===== config.mk =====
export PLATFORM = asap7
export DESIGN_NAME = mult_seq
export DESIGN_NICKNAME = d
export VERILOG_FILES = /design/src/rtl/mult_pkg.sv /design/src/rtl/mult_stage.sv /design/src/rtl/mult_seq.sv
export SDC_FILE = /design/constraint.sdc
export NUM_CORES = 1
export LEC_CHECK = 0
export ABC_AREA = 1
export BUFFER_PORTS_ARGS = -buffer_cell BUFx2_ASAP7_75t_R
export CORE_ASPECT_RATIO = 1.25
export CORE_MARGIN = 1.2
export CORE_UTILIZATION = 55
export CORNER = TC
export CTS_CLUSTER_SIZE = 14
export DETAILED_ROUTE_END_ITERATION = 12
export GPL_TIMING_DRIVEN = 0
export PLACE_DENSITY = 0.82
export SYNTH_ARGS = -nofsm -noshare
export SYNTH_HDL_FRONTEND = slang
export SYNTH_SLANG_ARGS = --single-unit
export TNS_END_PERCENT = 5

===== constraint.sdc =====
# times in ps, capacitances in fF
create_clock -name clk_i -period 780 [get_ports clk_i]
set_clock_uncertainty 15 [all_clocks]
set_input_delay 117 -clock clk_i [delete_from_list [all_inputs] [get_ports clk_i]]
set_output_delay 117 -clock clk_i [all_outputs]
set_load 1 [all_outputs]

===== src/rtl/mult_pkg.sv =====
// Shared types and helpers for the mult_seq shift-and-add unsigned multiplier.
package mult_pkg;

    // Widest product the overflow helper handles (INPUT_WIDTH up to 32).
    localparam int MAX_PROD_W = 64;

    typedef enum logic [0:0] {
        IDLE,
        CALC
    } mult_state_t;

    // True when any product bit at or above result_width is set; the caller zero-extends.
    function automatic logic calc_overflow(input logic [MAX_PROD_W-1:0] product,
                                           input int                    result_width);
        if (result_width >= MAX_PROD_W) begin
            return 1'b0;
        end
        return (product >> result_width) != '0;
    endfunction

endpackage


===== src/rtl/mult_stage.sv =====
// One shift-and-add step: adds a when b[0] is set, then shifts a left and b right.
module mult_stage
    import mult_pkg::*;
#(
    parameter int INPUT_WIDTH = 16,
    parameter int USER_WIDTH  = 1
) (
    input  logic                     clk_i,
    input  logic                     reset_ni,
    input  logic [2*INPUT_WIDTH-1:0] acc_i,
    input  logic [2*INPUT_WIDTH-1:0] a_i,
    input  logic [INPUT_WIDTH-1:0]   b_i,
    input  logic [USER_WIDTH-1:0]    user_i,
    input  logic                     valid_i,
    output logic [2*INPUT_WIDTH-1:0] acc_o,
    output logic [2*INPUT_WIDTH-1:0] a_o,
    output logic [INPUT_WIDTH-1:0]   b_o,
    output logic [USER_WIDTH-1:0]    user_o,
    output logic                     valid_o
);

    // NOTE: sequential state is always assigned with <= so every stage samples the old value.
    always_ff @(posedge clk_i or negedge reset_ni) begin
        if (!reset_ni) begin
            valid_o <= 1'b0;
        end else begin
            valid_o <= valid_i;
        end
    end

    // NOTE: the datapath has no reset; valid qualifies it, so reset only the valid bit.
    always_ff @(posedge clk_i) begin
        acc_o  <= b_i[0] ? acc_i + a_i : acc_i;
        a_o    <= a_i << 1;
        b_o    <= b_i >> 1;
        user_o <= user_i;
    end

endmodule


===== src/rtl/mult_seq.sv =====
// Unsigned shift-and-add multiplier: iterative FSM (PIPELINED=0) or INPUT_WIDTH+1 stage pipeline.
// Define MULT_SATURATE_EN to clamp overflowing results to all ones instead of wrapping.
module mult_seq
    import mult_pkg::*;
#(
    parameter int INPUT_WIDTH  = 16,
    parameter int RESULT_WIDTH = 32,
    parameter int PIPELINED    = 0,
    parameter int USER_WIDTH   = 1
) (
    input  logic                    clk_i,
    input  logic                    reset_ni,
    input  logic [INPUT_WIDTH-1:0]  operand_a_i,
    input  logic [INPUT_WIDTH-1:0]  operand_b_i,
    input  logic [USER_WIDTH-1:0]   user_i,
    input  logic                    valid_i,
    output logic                    ready_o,
    output logic [RESULT_WIDTH-1:0] result_o,
    output logic [USER_WIDTH-1:0]   user_o,
    output logic                    overflow_o,
    output logic                    valid_o
);

    localparam int PROD_W = 2 * INPUT_WIDTH;
    localparam int CNT_W  = (INPUT_WIDTH > 1) ? $clog2(INPUT_WIDTH) : 1;

    logic                    ready_q;
    logic                    accept;
    logic                    fin;
    logic [PROD_W-1:0]       fin_prod;
    logic [USER_WIDTH-1:0]   fin_user;
    logic                    ovf_d;
    logic [RESULT_WIDTH-1:0] res_d;

    assign ready_o = ready_q;
    assign accept  = valid_i && ready_q;

    generate
        if (PIPELINED == 0) begin : g_iter
            mult_state_t             state_q, state_d;
            logic                    ready_d;
            logic                    fin_q, fin_d;
            logic                    load, step, zero_op;
            logic [PROD_W-1:0]       acc_q, a_q;
            logic [INPUT_WIDTH-1:0]  b_q;
            logic [USER_WIDTH-1:0]   user_q;
            logic [CNT_W-1:0]        cnt_q;

            assign zero_op = (operand_a_i == '0) || (operand_b_i == '0);

            always_ff @(posedge clk_i or negedge reset_ni) begin
                if (!reset_ni) begin
                    state_q <= IDLE;
                    ready_q <= 1'b0;
                    fin_q   <= 1'b0;
                end else begin
                    state_q <= state_d;
                    ready_q <= ready_d;
                    fin_q   <= fin_d;
                end
            end

            // NOTE: every always_comb output gets a default first, so no path infers a latch.
            always_comb begin
                state_d = state_q;
                fin_d   = 1'b0;
                load    = 1'b0;
                step    = 1'b0;
                case (state_q)
                    IDLE: begin
                        if (accept) begin
                            load = 1'b1;
                            if (zero_op) begin
                                fin_d = 1'b1;
                            end else begin
                                state_d = CALC;
                            end
                        end
                    end
                    CALC: begin
                        step = 1'b1;
                        if (cnt_q == '0) begin
                            state_d = IDLE;
                            fin_d   = 1'b1;
                        end
                    end
                    default: state_d = IDLE;
                endcase
                ready_d = (state_d == IDLE);
            end

            // Same add/shift step as mult_stage, applied once per CALC cycle.
            always_ff @(posedge clk_i) begin
                if (load) begin
                    acc_q  <= '0;
                    a_q    <= {{INPUT_WIDTH{1'b0}}, operand_a_i};
                    b_q    <= operand_b_i;
                    user_q <= user_i;
                    cnt_q  <= CNT_W'(INPUT_WIDTH - 1);
                end else if (step) begin
                    if (b_q[0]) begin
                        acc_q <= acc_q + a_q;
                    end
                    a_q   <= a_q << 1;
                    b_q   <= b_q >> 1;
                    cnt_q <= cnt_q - 1'b1;
                end
            end

            assign fin      = fin_q;
            assign fin_prod = acc_q;
            assign fin_user = user_q;
        end else begin : g_pipe
            logic                   s0_valid;
            logic [INPUT_WIDTH-1:0] s0_a, s0_b;
            logic [USER_WIDTH-1:0]  s0_user;
            logic [PROD_W-1:0]      acc_c  [INPUT_WIDTH+1];
            logic [PROD_W-1:0]      a_c    [INPUT_WIDTH+1];
            logic [INPUT_WIDTH-1:0] b_c    [INPUT_WIDTH+1];
            logic [USER_WIDTH-1:0]  user_c [INPUT_WIDTH+1];
            logic                   valid_c[INPUT_WIDTH+1];

            always_ff @(posedge clk_i or negedge reset_ni) begin
                if (!reset_ni) begin
                    ready_q  <= 1'b0;
                    s0_valid <= 1'b0;
                end else begin
                    ready_q  <= 1'b1;
                    s0_valid <= accept;
                end
            end

            always_ff @(posedge clk_i) begin
                s0_a    <= operand_a_i;
                s0_b    <= operand_b_i;
                s0_user <= user_i;
            end

            assign acc_c[0]   = '0;
            assign a_c[0]     = {{INPUT_WIDTH{1'b0}}, s0_a};
            assign b_c[0]     = s0_b;
            assign user_c[0]  = s0_user;
            assign valid_c[0] = s0_valid;

            for (genvar k = 0; k < INPUT_WIDTH; k++) begin : g_stage
                mult_stage #(
                    .INPUT_WIDTH(INPUT_WIDTH),
                    .USER_WIDTH (USER_WIDTH)
                ) u_stage (
                    .clk_i   (clk_i),
                    .reset_ni(reset_ni),
                    .acc_i   (acc_c[k]),
                    .a_i     (a_c[k]),
                    .b_i     (b_c[k]),
                    .user_i  (user_c[k]),
                    .valid_i (valid_c[k]),
                    .acc_o   (acc_c[k+1]),
                    .a_o     (a_c[k+1]),
                    .b_o     (b_c[k+1]),
                    .user_o  (user_c[k+1]),
                    .valid_o (valid_c[k+1])
                );
            end

            assign fin      = valid_c[INPUT_WIDTH];
            assign fin_prod = acc_c[INPUT_WIDTH];
            assign fin_user = user_c[INPUT_WIDTH];
        end
    endgenerate

    always_comb begin
        ovf_d = calc_overflow(MAX_PROD_W'(fin_prod), RESULT_WIDTH);
        res_d = fin_prod[RESULT_WIDTH-1:0];
`ifdef MULT_SATURATE_EN
        if (ovf_d) begin
            res_d = '1;
        end
`endif
    end

    // Output register holds its contents between valid_o pulses.
    always_ff @(posedge clk_i or negedge reset_ni) begin
        if (!reset_ni) begin
            result_o   <= '0;
            user_o     <= '0;
            overflow_o <= 1'b0;
            valid_o    <= 1'b0;
        end else begin
            valid_o <= fin;
            if (fin) begin
                result_o   <= res_d;
                user_o     <= fin_user;
                overflow_o <= ovf_d;
            end
        end
    end

endmodule


# Word level (Yosys, flattened, before mapping)
# Index checks and enable logic that the tools add are counted.
# Widths: inputs -> output; s select.
dict set report op_classes {
  n_addsub 2
  mux 15
  bitwise 2
  n_reduce_logical 7
}
# op n
set ops {}
lappend ops {{$mux 16} 4}
lappend ops {{$add 32x32->32} 1}
lappend ops {{$logic_not 16->1} 2}
lappend ops {{$mux 1} 9}
lappend ops {{$logic_not 4->1} 1}
lappend ops {{$pmux 1 s2} 2}
lappend ops {{$sub 4x1->4 const B} 1}
lappend ops {{$not 1->1} 2}
lappend ops {{$reduce_and 2->1} 1}
lappend ops {{$reduce_bool 2->1} 1}
lappend ops {{$logic_and 1x1->1} 1}
lappend ops {{$logic_or 1x1->1} 1}
dict set report word_totals {
  ff_bits 122
  in_bits 36
  out_inout_bits 36
  elab_cells 38
}

# Logic depth before layout (Yosys ltp)
# Gate-level depths: netlist of the first run.
dict set report depth {
  word_depth 6
  depth_mapped 11
  depth_no_buf 10
}

# Worst setup path after synthesis of the first run
# Ideal clock, no wire load.
dict set report synth_path {
  path_type {register to register}
  startpoint {register g_iter.a_q[1]}
  endpoint {register g_iter.acc_q[18], in the netlist fin_prod[18]}
  setup_time_ps 20.6
  t_arrival_ps 270.0
  t_required_ps 744.4
  setup_slack_ps 474.3
  stages_incl_launch_ff 11
  n_path_buf 0
  synth_period_minus_slack_ps 305.7
  path_cell_list {DFFHQNx1 INVx1 FAx1 INVx1 NAND2x1 AOI21x1 AOI21x1 OAI21x1 AOI21x1 OR2x2 AOI21x1}
}
dict set report synth_between {
  elab_chain_cells 1
}
# item line
set synth_lines {}
lappend synth_lines {{start: declaration} mult_seq.sv:44} ;# logic [PROD_W-1:0] acc_q, a_q;
lappend synth_lines {{start signal: assignment} mult_seq.sv:96} ;# a_q <= {{INPUT_WIDTH{1'b0}}, operand_a_i};
lappend synth_lines {{start signal: assignment} mult_seq.sv:104} ;# a_q <= a_q << 1;
lappend synth_lines {{$add 32x32->32} mult_seq.sv:102} ;# acc_q <= acc_q + a_q;
lappend synth_lines {{end signal: assignment} mult_seq.sv:102}
lappend synth_lines {{end: declaration} mult_seq.sv:44}
# No other way between the ends.
# A chain may end at the register's enable or synchronous reset.

# Final worst setup path of the first run
dict set report layout_path {
  startpoint {register g_iter.a_q[1]}
  endpoint {register g_iter.acc_q[22], in the netlist fin_prod[22]}
}
# Same word-level chain as after synthesis.

==> results of run 1 <==
==> worst max-delay path, stage by stage (launching register included) <==
cell and delay, ps:
DFFHQNx1 64, INVx1 31, FAx1 26, INVx1 18, NAND2x1 14, AOI21x1 30
AOI21x1 24, OAI21x1 34, AOI21x1 23, OR2x2 29, AOI21x1 11
==> power breakdown <==
part | total (mW) | switching [mW] | leakage [nW] | internal [mW]
clock network | 0.244 | 0.0903 | 9.51 | 0.154
logic | 0.728 | 0.432 | 68.2 | 0.296
registers | 0.396 | 0.0759 | 25.1 | 0.320
total | 1.37 | 0.598 | 103 | 0.770
==> sequential cells by signal (all words and copies together), names as in the netlist <==
name	count
fin_prod	32
g_iter.a_q	32
result_o	32
g_iter.b_q	16
g_iter.cnt_q	4
fin	1
fin_user	1
g_iter.state_q	1
ready_o	1
user_o	1
valid_o	1
==> how the worst min path moves through the flow <==
stage | to | cells after the start | slack (ps)
5_1_grt | fin_user | 2 | 34
3_5_place_dp | g_iter.a_q[31] | 1 | 39
4_1_cts | fin_user | 2 | 36
2_1_floorplan | g_iter.a_q[31] | 1 | 37
3_3_place_gp | g_iter.a_q[31] | 1 | 39
6_report | fin_user | 2 | 38
==> layout make-up <==
class	count	area share, %
clock inverter	10	1.31
tie	38	1.30
timing repair buffer	70	3.99
sequential	122	30.4
tap	116	2.65
multi-input combinational	570	49.0
clock buffer	22	4.16
inverter	98	3.37
buffer	54	3.91
==> synth_stat cells <==
master / count
AOI211x1: 1
NOR3x1: 1
BUFx5: 1
DFFASRHQNx1: 37
XNOR2x1: 2
BUFx4f: 2
FAx1: 1
XOR2x2: 36
BUFx2: 31
XOR2x1: 2
OAI22x1: 27
AND2x2: 10
OAI21x1: 71
AND3x1: 3
XNOR2x2: 7
DFFHQNx1: 85
TIEHIx1: 1
TIELOx1: 1
OR4x1: 8
BUFx6f: 11
AO32x1: 2
INVx1: 96
AO21x1: 64
AO22x1: 8
NAND2x2: 13
INVx2: 2
OR3x1: 3
BUFx3: 9
AND4x2: 1
OA21x2: 2
OR2x2: 6
AO221x1: 25
AOI21x1: 75
AND2x4: 1
AOI22x1: 1
NAND2x1: 65
NOR2x1: 131
NOR2x2: 4
==> through the flow <==
| stage | cell area, um2 | worst slack, ps | utilization, % | total power, mW |
|---|---|---|---|---|
| after detailed placement | 121 | 443 | 61.1 | 1.12 |
| after global placement | 121 | 445 | 61.1 | 1.12 |
| after global routing | 128 | 433 | 64.6 | 1.41 |
| final | 128 | 444 | 64.6 | 1.37 |
| after floorplan | 112 | 474 | - | 1.02 |
| after CTS | 128 | 445 | 64.6 | 1.37 |
==> layer usage <==
layer | vias to the layer above | GRT usage [%] | part of all wire [%]
M1 | 2991 | - | -
M2 | 4143 | 19.5 | 34
M3 | 333 | 23.4 | 56
M4 | 68 | 2.53 | 6.8
M5 | 4 | 2.45 | 2.7
M6 | 2 | 0.182 | 0.18
M7 | - | 0.101 | 0.090
==> cells in the final DEF, fill, tap and decap left out, types with 8 or more instances in the layout <==
master	count
NAND2x1	65
AOI21x1	75
TIEHIx1	37
AO22x1	8
DFFHQNx1	85
AO21x1	64
OAI22x1	27
OR4x1	8
AND2x2	10
NOR2x1	131
BUFx10	17
OAI21x1	71
BUFx6f	11
AO221x1	25
BUFx3	9
NAND2x2	13
INVx1	96
XOR2x2	36
BUFx2	101
DFFASRHQNx1	37
==> cell families after synthesis <==
family | count (synthesis)
flops | 122
buf+inv | 152
fa+ha+maj | 1
xor+xnor | 47
simple gates | 246
other cells | 2
compound gates | 276
==> summary.md, run 1 <==
| Metric | Value |
|---|---|
| Worst-path fanout max | 4 |
| Net count of the finished layout | 1008 |
| Critical setup path kind | flip-flop to flip-flop |
| Deepest clock path buffer count | 2 |
| Die span in x | 15.1 um |
| Global-route total usage across every layer | 10.0% |
| WP data required | 835 ps |
| Seq. cell area | 38.8 um2 |
| Area of the die | 276 um2 |
| Final instance count without filler cells | 1100 |
| Classification of the worst-slack hold path | input port to flip-flop |
| Number of design rule violations left after detail routing | 0 |
| Clock period minus worst slack | 336 ps |
| Clock root cell | BUFx4 |
| Inst Count DP | 1068 |
| Total negative slack | 0 ps |
| Instance count of the mapped netlist | 846 |
| Max-Slew Margin vs Limit | 43.3% |
| Worst setup path end | fin_prod[22] |
| H-tree levels | 4 |
| Post-route fraction of the period consumed by the critical path | 43.1% |
| Post-CTS setup-driven buffer insertion count | 0 |
| Post-synthesis to final-layout area growth | 15.4% |
| Multi-input logic area | 62.6 um2 |
| DR vias/cell | 6.86 |
| Dominant combinational cell family by area after synthesis | compound AO/OA/AOI/OAI gates |
| TritonCTS Buffers | 17 |
| Count of antenna-violating nets left after detailed routing | 0 |
| Clock latency on the worst-skew pair | 85 ps |
| Fillers | 1000 |
| Setup crit start | g_iter.a_q[1] |
| Placement Rows | 58 |
| Count of vias placed by the detailed router | 7541 |
| Max-slew violation count | 0 |
| Floorplan core area | 198 um2 |
| Static leakage | 103 nW |
| Maximum number of pins on one net before global-route repair | 38 |
| Clock-pin slew on the worst setup and hold paths | 16 ps |
| Share of the synthesized netlist area taken by xor and xnor gates | 6.85% |
| Synthesized-area fraction occupied by ao, oa, aoi and oai cells | 28.9% |
| HPWL after detailed placement | 1750 um |
| Hold path start | user_i |
| Max-cap viol count | 0 |
| Share of synthesized cell area in and, or, nand and nor gates | 20.6% |
| RSZ-0062 raised after global routing | no |
| Synthesized cell area | 111 um2 |
| TritonCTS clock tree | done |
| Clock sink count | 122 |
| Kind of start point of the critical path | flip-flop |
| Vias in the first global route | 7453 |
| Overflow left after global routing | 0 |
| Result of the run | finished, final reports clean |
| WHS | 38.3 ps |
| FF-to-FF End | fin_prod[22] |
| Sequential element share of the synthesized area | 35.0% |
| Number of storage elements in the synthesis netlist | 122 |
| Detailed Route Iter0 Violations | 155 |
| Peak VDD IR | 3.23 mV |
| Netlist cell types | 38 |
| Pin slew with the least headroom to its limit | 181 ps |
| Origin of the critical flop-to-flop path | g_iter.a_q[1] |
| Post-synthesis area per instance | 0.131 um2 |
| CP endpoint kind | flip-flop |
| Synth area leaders | DFFHQNx1, DFFASRHQNx1, NOR2x1 |
| Peak Freq | 2970 MHz |
| M2 wire length | 749 um |
| First-pass DRT Iterations | 4 |
| Setup violators final | 0 |
| Antenna Cells | 0 |
| Slack of the worst reg-to-reg path | 444 ps |
| Library cell occupying the most area in the post-synthesis netlist | DFFHQNx1 |
| First-pass GRT wire length | 3580 um |
| YS warnings | 1 |
| M4 Routed Length | 151 um |
| Avg WL per Cell | 2.02 um |
| Fraction of layout instances using a drive strength above 1 | 24.2% |
| Final hold vios | 0 |
| Vertical extent of the die | 18.3 um |
| Initial core utilization | 56.0% |
| Top Ports | 72 |
| Pwr per Cell Area | 10700 nW/um2 |
| Routability-driven placement congestion ratio | 0.563 |
| Post-cts repair resize count | 0 |
| Adder-cell share of the synthesized area | 0.184% |
| Total M3 wirelength after detailed routing | 1260 um |
| Fraction of post-synthesis cell area in the top cell type by area | 22.4% |
| Logic depth of the worst register-to-register path | 10 |
| Hold-fix buffer count after cts | 0 |
| Arrival time of the worst setup path | 392 ps |
| IO buf count | 70 |
| Wire length after detailed routing | 2220 um |
(Power assumes the default switching activity.)
==> run 2, diff against run 1 <==
==> constraint.sdc (replaced) <==
# times in ps, capacitances in fF
create_clock -name clk_i -period 352 [get_ports clk_i]
set_clock_uncertainty 15 [all_clocks]
set_input_delay 52.8 -clock clk_i [delete_from_list [all_inputs] [get_ports clk_i]]
set_output_delay 52.8 -clock clk_i [all_outputs]
set_load 1 [all_outputs]
==> run 2 against run 1 <==
Compared with the run above: count of clock-buffer cells in the layout stayed put; sequential cell count unchanged; design area grew 3.6%; critical path type unchanged; first-iteration DRC count increased by 23%; combinational power grew 120%; total power up 120%; non-clock buffer count rose by 64; sequential share of layout area shrank 1.1 points; worst setup slack got worse by 430 ps; largest power group unchanged; critical path depth is the same; sequential power rose by 120%; die area did not move.
==> summary.md, run 2 (same netlist as run 1, synthesis figures left out) <==
| Metric | Value |
|---|---|
| Result of the run | finished, final reports clean (unchanged) |
| Seq. cell area | 38.8 um2 (unchanged) |
| Fillers | 953 (was 1000) |
| Kind of start point of the critical path | flip-flop (unchanged) |
| DR vias/cell | 6.77 (was 6.86) |
| Post-route fraction of the period consumed by the critical path | 96.0% (was 43.1%) |
| Max-cap viol count | 0 (unchanged) |
| Area of the die | 276 um2 (unchanged) |
| Setup violators final | 0 (unchanged) |
| Count of buffering cells on the critical path with inverters included | 2 (unchanged) |
| Multi-input logic area | 62.6 um2 (unchanged) |
| Final hold vios | 0 (unchanged) |
| Wire length after detailed routing | 2330 um (was 2220 um) |
| Slack of the worst reg-to-reg path | 14 ps (was 444 ps) |
| Count of antenna-violating nets left after detailed routing | 0 (unchanged) |
| Post-synthesis to final-layout area growth | 19.6% (was 15.4%) |
| Pwr per Cell Area | 23000 nW/um2 (was 10700 nW/um2) |
| Detailed Route Iter0 Violations | 190 (was 155) |
| Post-place instance area | 121 um2 (unchanged) |
| Peak Freq | 2960 MHz (was 2970 MHz) |
| Vias in the first global route | 7842 (was 7453) |
| Cell family with the largest share of critical-path delay | compound AO/OA/AOI/OAI gates (unchanged) |
| Clock-pin slew on the worst setup and hold paths | 16 ps (about the same) |
| Die span in x | 15.1 um (unchanged) |
| Deepest clock path buffer count | 2 (unchanged) |
| RSZ-0062 raised after global routing | no (unchanged) |
| First-pass DRT Iterations | 4 (unchanged) |
| Clock sink count | 122 (unchanged) |
| Static leakage | 107 nW (was 103 nW) |
| Maximum number of pins on one net before global-route repair | 34 (was 38) |
| Total negative slack | 0 ps (unchanged) |
| Worst-path fanout max | 4 (unchanged) |
| Max-Slew Margin vs Limit | 47.0% (was 43.3%) |
| TritonCTS clock tree | done (unchanged) |
| Final standard cell area without fillers | 133 um2 (was 128 um2) |
| Most frequent CP cell | AOI21x1 (unchanged) |
| Arrival time of the worst setup path | 394 ps (was 392 ps) |
| Critical setup path kind | flip-flop to flip-flop (unchanged) |
| Placement Rows | 58 (unchanged) |
| Worst setup path end | fin_prod[22] (unchanged) |
| Post-cts repair resize count | 0 (unchanged) |
| Critical path's slowest cell | DFFHQNx1 (unchanged) |
| Clock latency on the worst-skew pair | 86 ps (was 85 ps) |
| Pin slew with the least headroom to its limit | 170 ps (was 181 ps) |
| Top Ports | 72 (unchanged) |
| Setup crit start | g_iter.a_q[1] (unchanged) |
| Fraction of layout instances using a drive strength above 1 | 28.8% (was 24.2%) |
| FF-to-FF End | fin_prod[22] (unchanged) |
| WHS | 3.72 ps (was 38.3 ps) |
| Commonest cells after routing, fill and taps aside | BUFx2, NOR2x1, INVx1, DFFHQNx1, AOI21x1 (was NOR2x1, BUFx2, INVx1, DFFHQNx1, AOI21x1) |
| Most common cell after layout, fill and taps aside | BUFx2 (was NOR2x1) |
| Global-route total usage across every layer | 10.5% (was 10.0%) |
| Floorplan core area | 198 um2 (unchanged) |
| CP endpoint kind | flip-flop (unchanged) |
| Max-slew violation count | 0 (unchanged) |
| Clock root cell | BUFx4 (unchanged) |
| Total Power | 3.05 mW (was 1.37 mW) |
| Count of vias placed by the detailed router | 7884 (was 7541) |
| Stages on the worst setup path | 10 (unchanged) |
| Routability-driven placement congestion ratio | 0.563 (unchanged) |
| First-pass GRT wire length | 3760 um (was 3580 um) |
| Vertical extent of the die | 18.3 um (unchanged) |
| TritonCTS Buffers | 17 (unchanged) |
| Cell breakdown of the critical path | INVx1 > FAx1 > INVx1 > NAND2x1 > AOI21x1 > AOI21x1 > OAI21x1 > AOI21x1 > OR2x2 > AOI21x1 (unchanged) |
| WP data required | 408 ps (was 835 ps) |
| Logic depth of the worst register-to-register path | 10 (unchanged) |
| Pre-CTS setup slack | 14.6 ps (was 443 ps) |
| Avg WL per Cell | 2.00 um (was 2.02 um) |
| IO buf count | 70 (unchanged) |
| Slowest cell delay on critical path | 64 ps (about the same) |
| Initial core utilization | 56.0% (unchanged) |
| Antenna Cells | 0 (unchanged) |
| HPWL after detailed placement | 1750 um (unchanged) |
| Origin of the critical flop-to-flop path | g_iter.a_q[1] (unchanged) |
| Classification of the worst-slack hold path | input port to asynchronous set/reset pin (was input port to flip-flop) |
| Net count of the finished layout | 1072 (was 1008) |
| Clock period minus worst slack | 338 ps (was 336 ps) |
| Overflow left after global routing | 0 (unchanged) |
| Number of design rule violations left after detail routing | 0 (unchanged) |
| Peak VDD IR | 7.16 mV (was 3.23 mV) |
| H-tree levels | 4 (unchanged) |
| Worst Slack Setup Final | 14.2 ps (was 444 ps) |
[run 2: changes by cell type in the layout (fill, tap and decap cells not counted)]
cell   delta
BUFx2    +64
[run 2: final cells by class]
class | count | area share [%]
clock buffer | 22 | 4.01
multi-input combinational | 570 | 47.2
inverter | 98 | 3.26
tap | 116 | 2.55
clock inverter | 10 | 1.26
sequential | 122 | 29.3
timing repair buffer | 134 | 7.37
tie | 38 | 1.25
buffer | 54 | 3.77
[run 2: power by group]
| group | switching, mW | internal (mW) |
|---|---|---|
| Combinational | 0.963 | 0.665 |
| Sequential | 0.169 | 0.708 |
| Clock | 0.202 | 0.341 |
[run 2: metal layers]
layer  track usage [%]  vias to the layer above  wire (um)  share of wire (%)
M6               0.182                        2          4               0.17
M1                   -                     3119          -                  -
M2                20.0                     4280        758                 33
M7               0.101                        -          2              0.086
M3                25.0                      405       1320                 57
M4                2.47                       74        172                7.4
M5                2.58                        4         68                2.9
[run 2: worst min path at each step]
stage                     slack (ps)  cells after the start             end             from
after floorplan                   17                      0             fin         reset_ni
after global placement            39                      1  g_iter.a_q[31]   g_iter.a_q[31]
after detailed placement          39                      1  g_iter.a_q[31]   g_iter.a_q[31]
after CTS                        0.3                      3  g_iter.a_q[14]  operand_a_i[14]
after global routing               6                      4        fin_user           user_i
final                              4                      3    result_o[22]         reset_ni
[run 2: worst reg2reg max path, stage delays in order, from the launching register on]
cell,delay (ps)
DFFHQNx1,64
INVx1,32
FAx1,27
INVx1,18
NAND2x1,14
AOI21x1,30
AOI21x1,25
OAI21x1,34
AOI21x1,23
OR2x2,30
AOI21x1,11
[run 2: what timing repair did]
item / CTS / global route
setup buffers: 0 / 0
endpoints found under the hold margin: 70 / 1
hold buffers: 63 / 1
[run 2: per-stage QoR]
stage | util, % | cells
2_1_floorplan | - | 882
5_1_grt | 67.0 | 1164
3_5_place_dp | 61.1 | 1068
6_report | 67.0 | 1164
4_1_cts | 66.9 | 1163
3_3_place_gp | 61.1 | 1068
==> run 3, diff against run 2 <==
--- a/config.mk
+++ b/config.mk
@@ -15,6 +15,7 @@
 export DETAILED_ROUTE_END_ITERATION = 12
 export GPL_TIMING_DRIVEN = 0
 export PLACE_DENSITY = 0.82
+export REMOVE_ABC_BUFFERS = 1
 export SYNTH_ARGS = -nofsm -noshare
 export SYNTH_HDL_FRONTEND = slang
 export SYNTH_SLANG_ARGS = --single-unit
==> run 3 against run 2 <==
Compared with the run above: the run now ends with negative hold slack unresolved; fmax decreased by 1.3%; core utilization is 1.5 points lower; design area decreased by 2.3%; sequential share of layout area increased by 0.69 points; first-iteration DRC count down 35%; via count fell by 4.3%; non-clock buffer count is 41 lower; hold slack worse by 4.2 ps; wire length decreased by 8.0%; count of clock-buffer cells in the layout decreased by 2; clock power shrank 11%; cell count fell by 3.5%.
==> summary.md, run 3 (same netlist as run 1, synthesis figures left out) <==
| Metric | Value |
|---|---|
| Maximum number of pins on one net before global-route repair | 29 (was 34) |
| Fraction of layout instances using a drive strength above 1 | 26.5% (was 28.8%) |
| Deepest clock path buffer count | 2 (unchanged) |
| Clock period minus worst slack | 342 ps (was 338 ps) |
| Final standard cell area without fillers | 130 um2 (was 133 um2) |
| H-tree levels | 4 (unchanged) |
| Clock root cell | BUFx4 (unchanged) |
| Most common cell after layout, fill and taps aside | BUFx2 (unchanged) |
| Kind of start point of the critical path | flip-flop (unchanged) |
| Result of the run | complete, but fails checks (was finished, final reports clean) |
| Avg WL per Cell | 1.91 um (was 2.00 um) |
| Net count of the finished layout | 1031 (was 1072) |
| Setup violators final | 0 (unchanged) |
| Cell family with the largest share of critical-path delay | buffers and inverters (was compound AO/OA/AOI/OAI gates) |
| Post-synthesis to final-layout area growth | 16.9% (was 19.6%) |
| IO buf count | 70 (unchanged) |
| Placement Rows | 58 (unchanged) |
| Vias in the first global route | 7359 (was 7842) |
| Overflow left after global routing | 0 (unchanged) |
| First-pass GRT wire length | 3500 um (was 3760 um) |
| TritonCTS Buffers | 17 (unchanged) |
| Arrival time of the worst setup path | 395 ps (was 394 ps) |
| Max-slew violation count | 0 (unchanged) |
| RSZ-0062 raised after global routing | no (unchanged) |
| Critical path's slowest cell | DFFASRHQNx1 (was DFFHQNx1) |
| Multi-input logic area | 62.7 um2 (was 62.6 um2) |
| M2 wire length | 741 um (was 758 um) |
| Fillers | 986 (was 953) |
| Static leakage | 103 nW (was 107 nW) |
| Area of the die | 276 um2 (unchanged) |
| Antenna Cells | 0 (unchanged) |
| Total Power | 2.92 mW (was 3.05 mW) |
| Final instance count without filler cells | 1123 (was 1164) |
| Wire length after detailed routing | 2140 um (was 2330 um) |
| WHS | -0.516 ps (was 3.72 ps) |
| Max-cap viol count | 0 (unchanged) |
| Cell breakdown of the critical path | BUFx6f > NOR2x2 > INVx5 > BUFx16f > AO21x1 > AOI21x1 (was INVx1 > FAx1 > INVx1 > NAND2x1 > AOI21x1 > AOI21x1 > OAI21x1 > AOI21x1 > OR2x2 > AOI21x1) |
| Global-route total usage across every layer | 9.73% (was 10.5%) |
| Routability-driven placement congestion ratio | 0.576 (was 0.563) |
| Count of antenna-violating nets left after detailed routing | 0 (unchanged) |
| Pin slew with the least headroom to its limit | 134 ps (was 170 ps) |
| Count of buffering cells on the critical path with inverters included | 3 (was 2) |
| Peak Freq | 2920 MHz (was 2960 MHz) |
| Initial core utilization | 56.0% (unchanged) |
| Commonest cells after routing, fill and taps aside | BUFx2, NOR2x1, INVx1, DFFHQNx1, AOI21x1 (unchanged) |
| Clock-pin slew on the worst setup and hold paths | 15 ps (was 16 ps) |
| Detailed Route Iter0 Violations | 124 (was 190) |
| Pwr per Cell Area | 22500 nW/um2 (was 23000 nW/um2) |
| Count of vias placed by the detailed router | 7542 (was 7884) |
| Post-route core utilization | 65.4% (was 67.0%) |
| Max-Slew Margin vs Limit | 58.2% (was 47.0%) |
| Final hold vios | 1 (was 0) |
| Clock sink count | 122 (unchanged) |
| Worst Slack Setup Final | 9.68 ps (was 14.2 ps) |
| Critical setup path kind | flip-flop to flip-flop (unchanged) |
| Vertical extent of the die | 18.3 um (unchanged) |
| Total negative slack | 0 ps (unchanged) |
| Slowest cell delay on critical path | 84 ps (was 64 ps) |
| DR vias/cell | 6.72 (was 6.77) |
| Inst Count DP | 1026 (was 1068) |
| Peak VDD IR | 5.56 mV (was 7.16 mV) |
| CP endpoint kind | flip-flop (unchanged) |
| Worst-path fanout max | 28 (was 4) |
| TritonCTS clock tree | done (unchanged) |
| Post-route fraction of the period consumed by the critical path | 97.3% (was 96.0%) |
| Clock latency on the worst-skew pair | 86 ps (about the same) |
| Post-place instance area | 118 um2 (was 121 um2) |
| M4 Routed Length | 133 um (was 172 um) |
| HPWL after detailed placement | 1580 um (was 1750 um) |
| Failing checks | negative hold slack |
| Pre-CTS setup slack | -82.6 ps (was 14.6 ps) |
| Floorplan core area | 198 um2 (unchanged) |
| Number of design rule violations left after detail routing | 0 (unchanged) |
| Die span in x | 15.1 um (unchanged) |
| Top Ports | 72 (unchanged) |
| WP data required | 405 ps (was 408 ps) |
| Total M3 wirelength after detailed routing | 1210 um (was 1320 um) |
| Seq. cell area | 38.8 um2 (unchanged) |
| Classification of the worst-slack hold path | input port to asynchronous set/reset pin (unchanged) |
| First-pass DRT Iterations | 4 (unchanged) |
## run 3: cell types whose count changed in the layout (fill, tap and decap cells not counted), moves of 3 or more
cell    before  now
BUFx6f      11    3
INVx2        2    5
BUFx2      165  134
INVx1       96   92
BUFx10      17   22
BUFx3        9    1
## run 3: timing repair
action,in CTS,in global routing
hold buffers,64,0
endpoints found under the hold margin,70,0
endpoints found under the setup margin,54,15
pin swaps,0,1
gates resized for setup,4,3
setup buffers,1,0
## run 3: per-layer routing
| layer | part of all wire [%] | vias to the layer above | global-route usage (%) |
|---|---|---|---|
| M6 | 0 | 0 | 0 |
| M2 | 35 | 4136 | 19.3 |
| M4 | 6.2 | 67 | 2.56 |
| M5 | 2.8 | 2 | 2.55 |
| M3 | 56 | 301 | 22.4 |
| M1 | - | 3036 | - |
| M7 | 0 | - | 0 |
## run 3: final cells by class
type                    instances  area share, %
inverters                      98           3.41
tie cells                      38           1.28
clock inverters                12           1.43
clock buffers                  20           3.37
flip-flops and latches        122           30.0
multi-input cells             570           48.4
repair buffers                147           9.52
well taps                     116           2.61
## run 3: where the power goes
part           total (mW)  internal [mW]  switching [mW]
combinational        1.50          0.629           0.872
sequential          0.937          0.709           0.228
clock               0.482          0.281           0.201
## run 3: path summary, 6_finish.rpt
kind                            slack, ps      startpoint        endpoint  depth (start not counted)
worst max-delay path                   10  g_iter.state_q    fin_prod[20]                          6
worst min-delay path                 -0.5        reset_ni    result_o[23]                          3
worst max register to register         10  g_iter.state_q    fin_prod[20]                          6
worst min register to register         38  g_iter.a_q[31]  g_iter.a_q[31]                          1
max in group asynchronous             234        reset_ni         ready_o                          4
min in group clk_i                     10          user_i        fin_user                          4
## run 3: worst min-delay path, cell delays in order
cell and delay (ps):
BUFx2 13, BUFx2 16, BUFx2 49
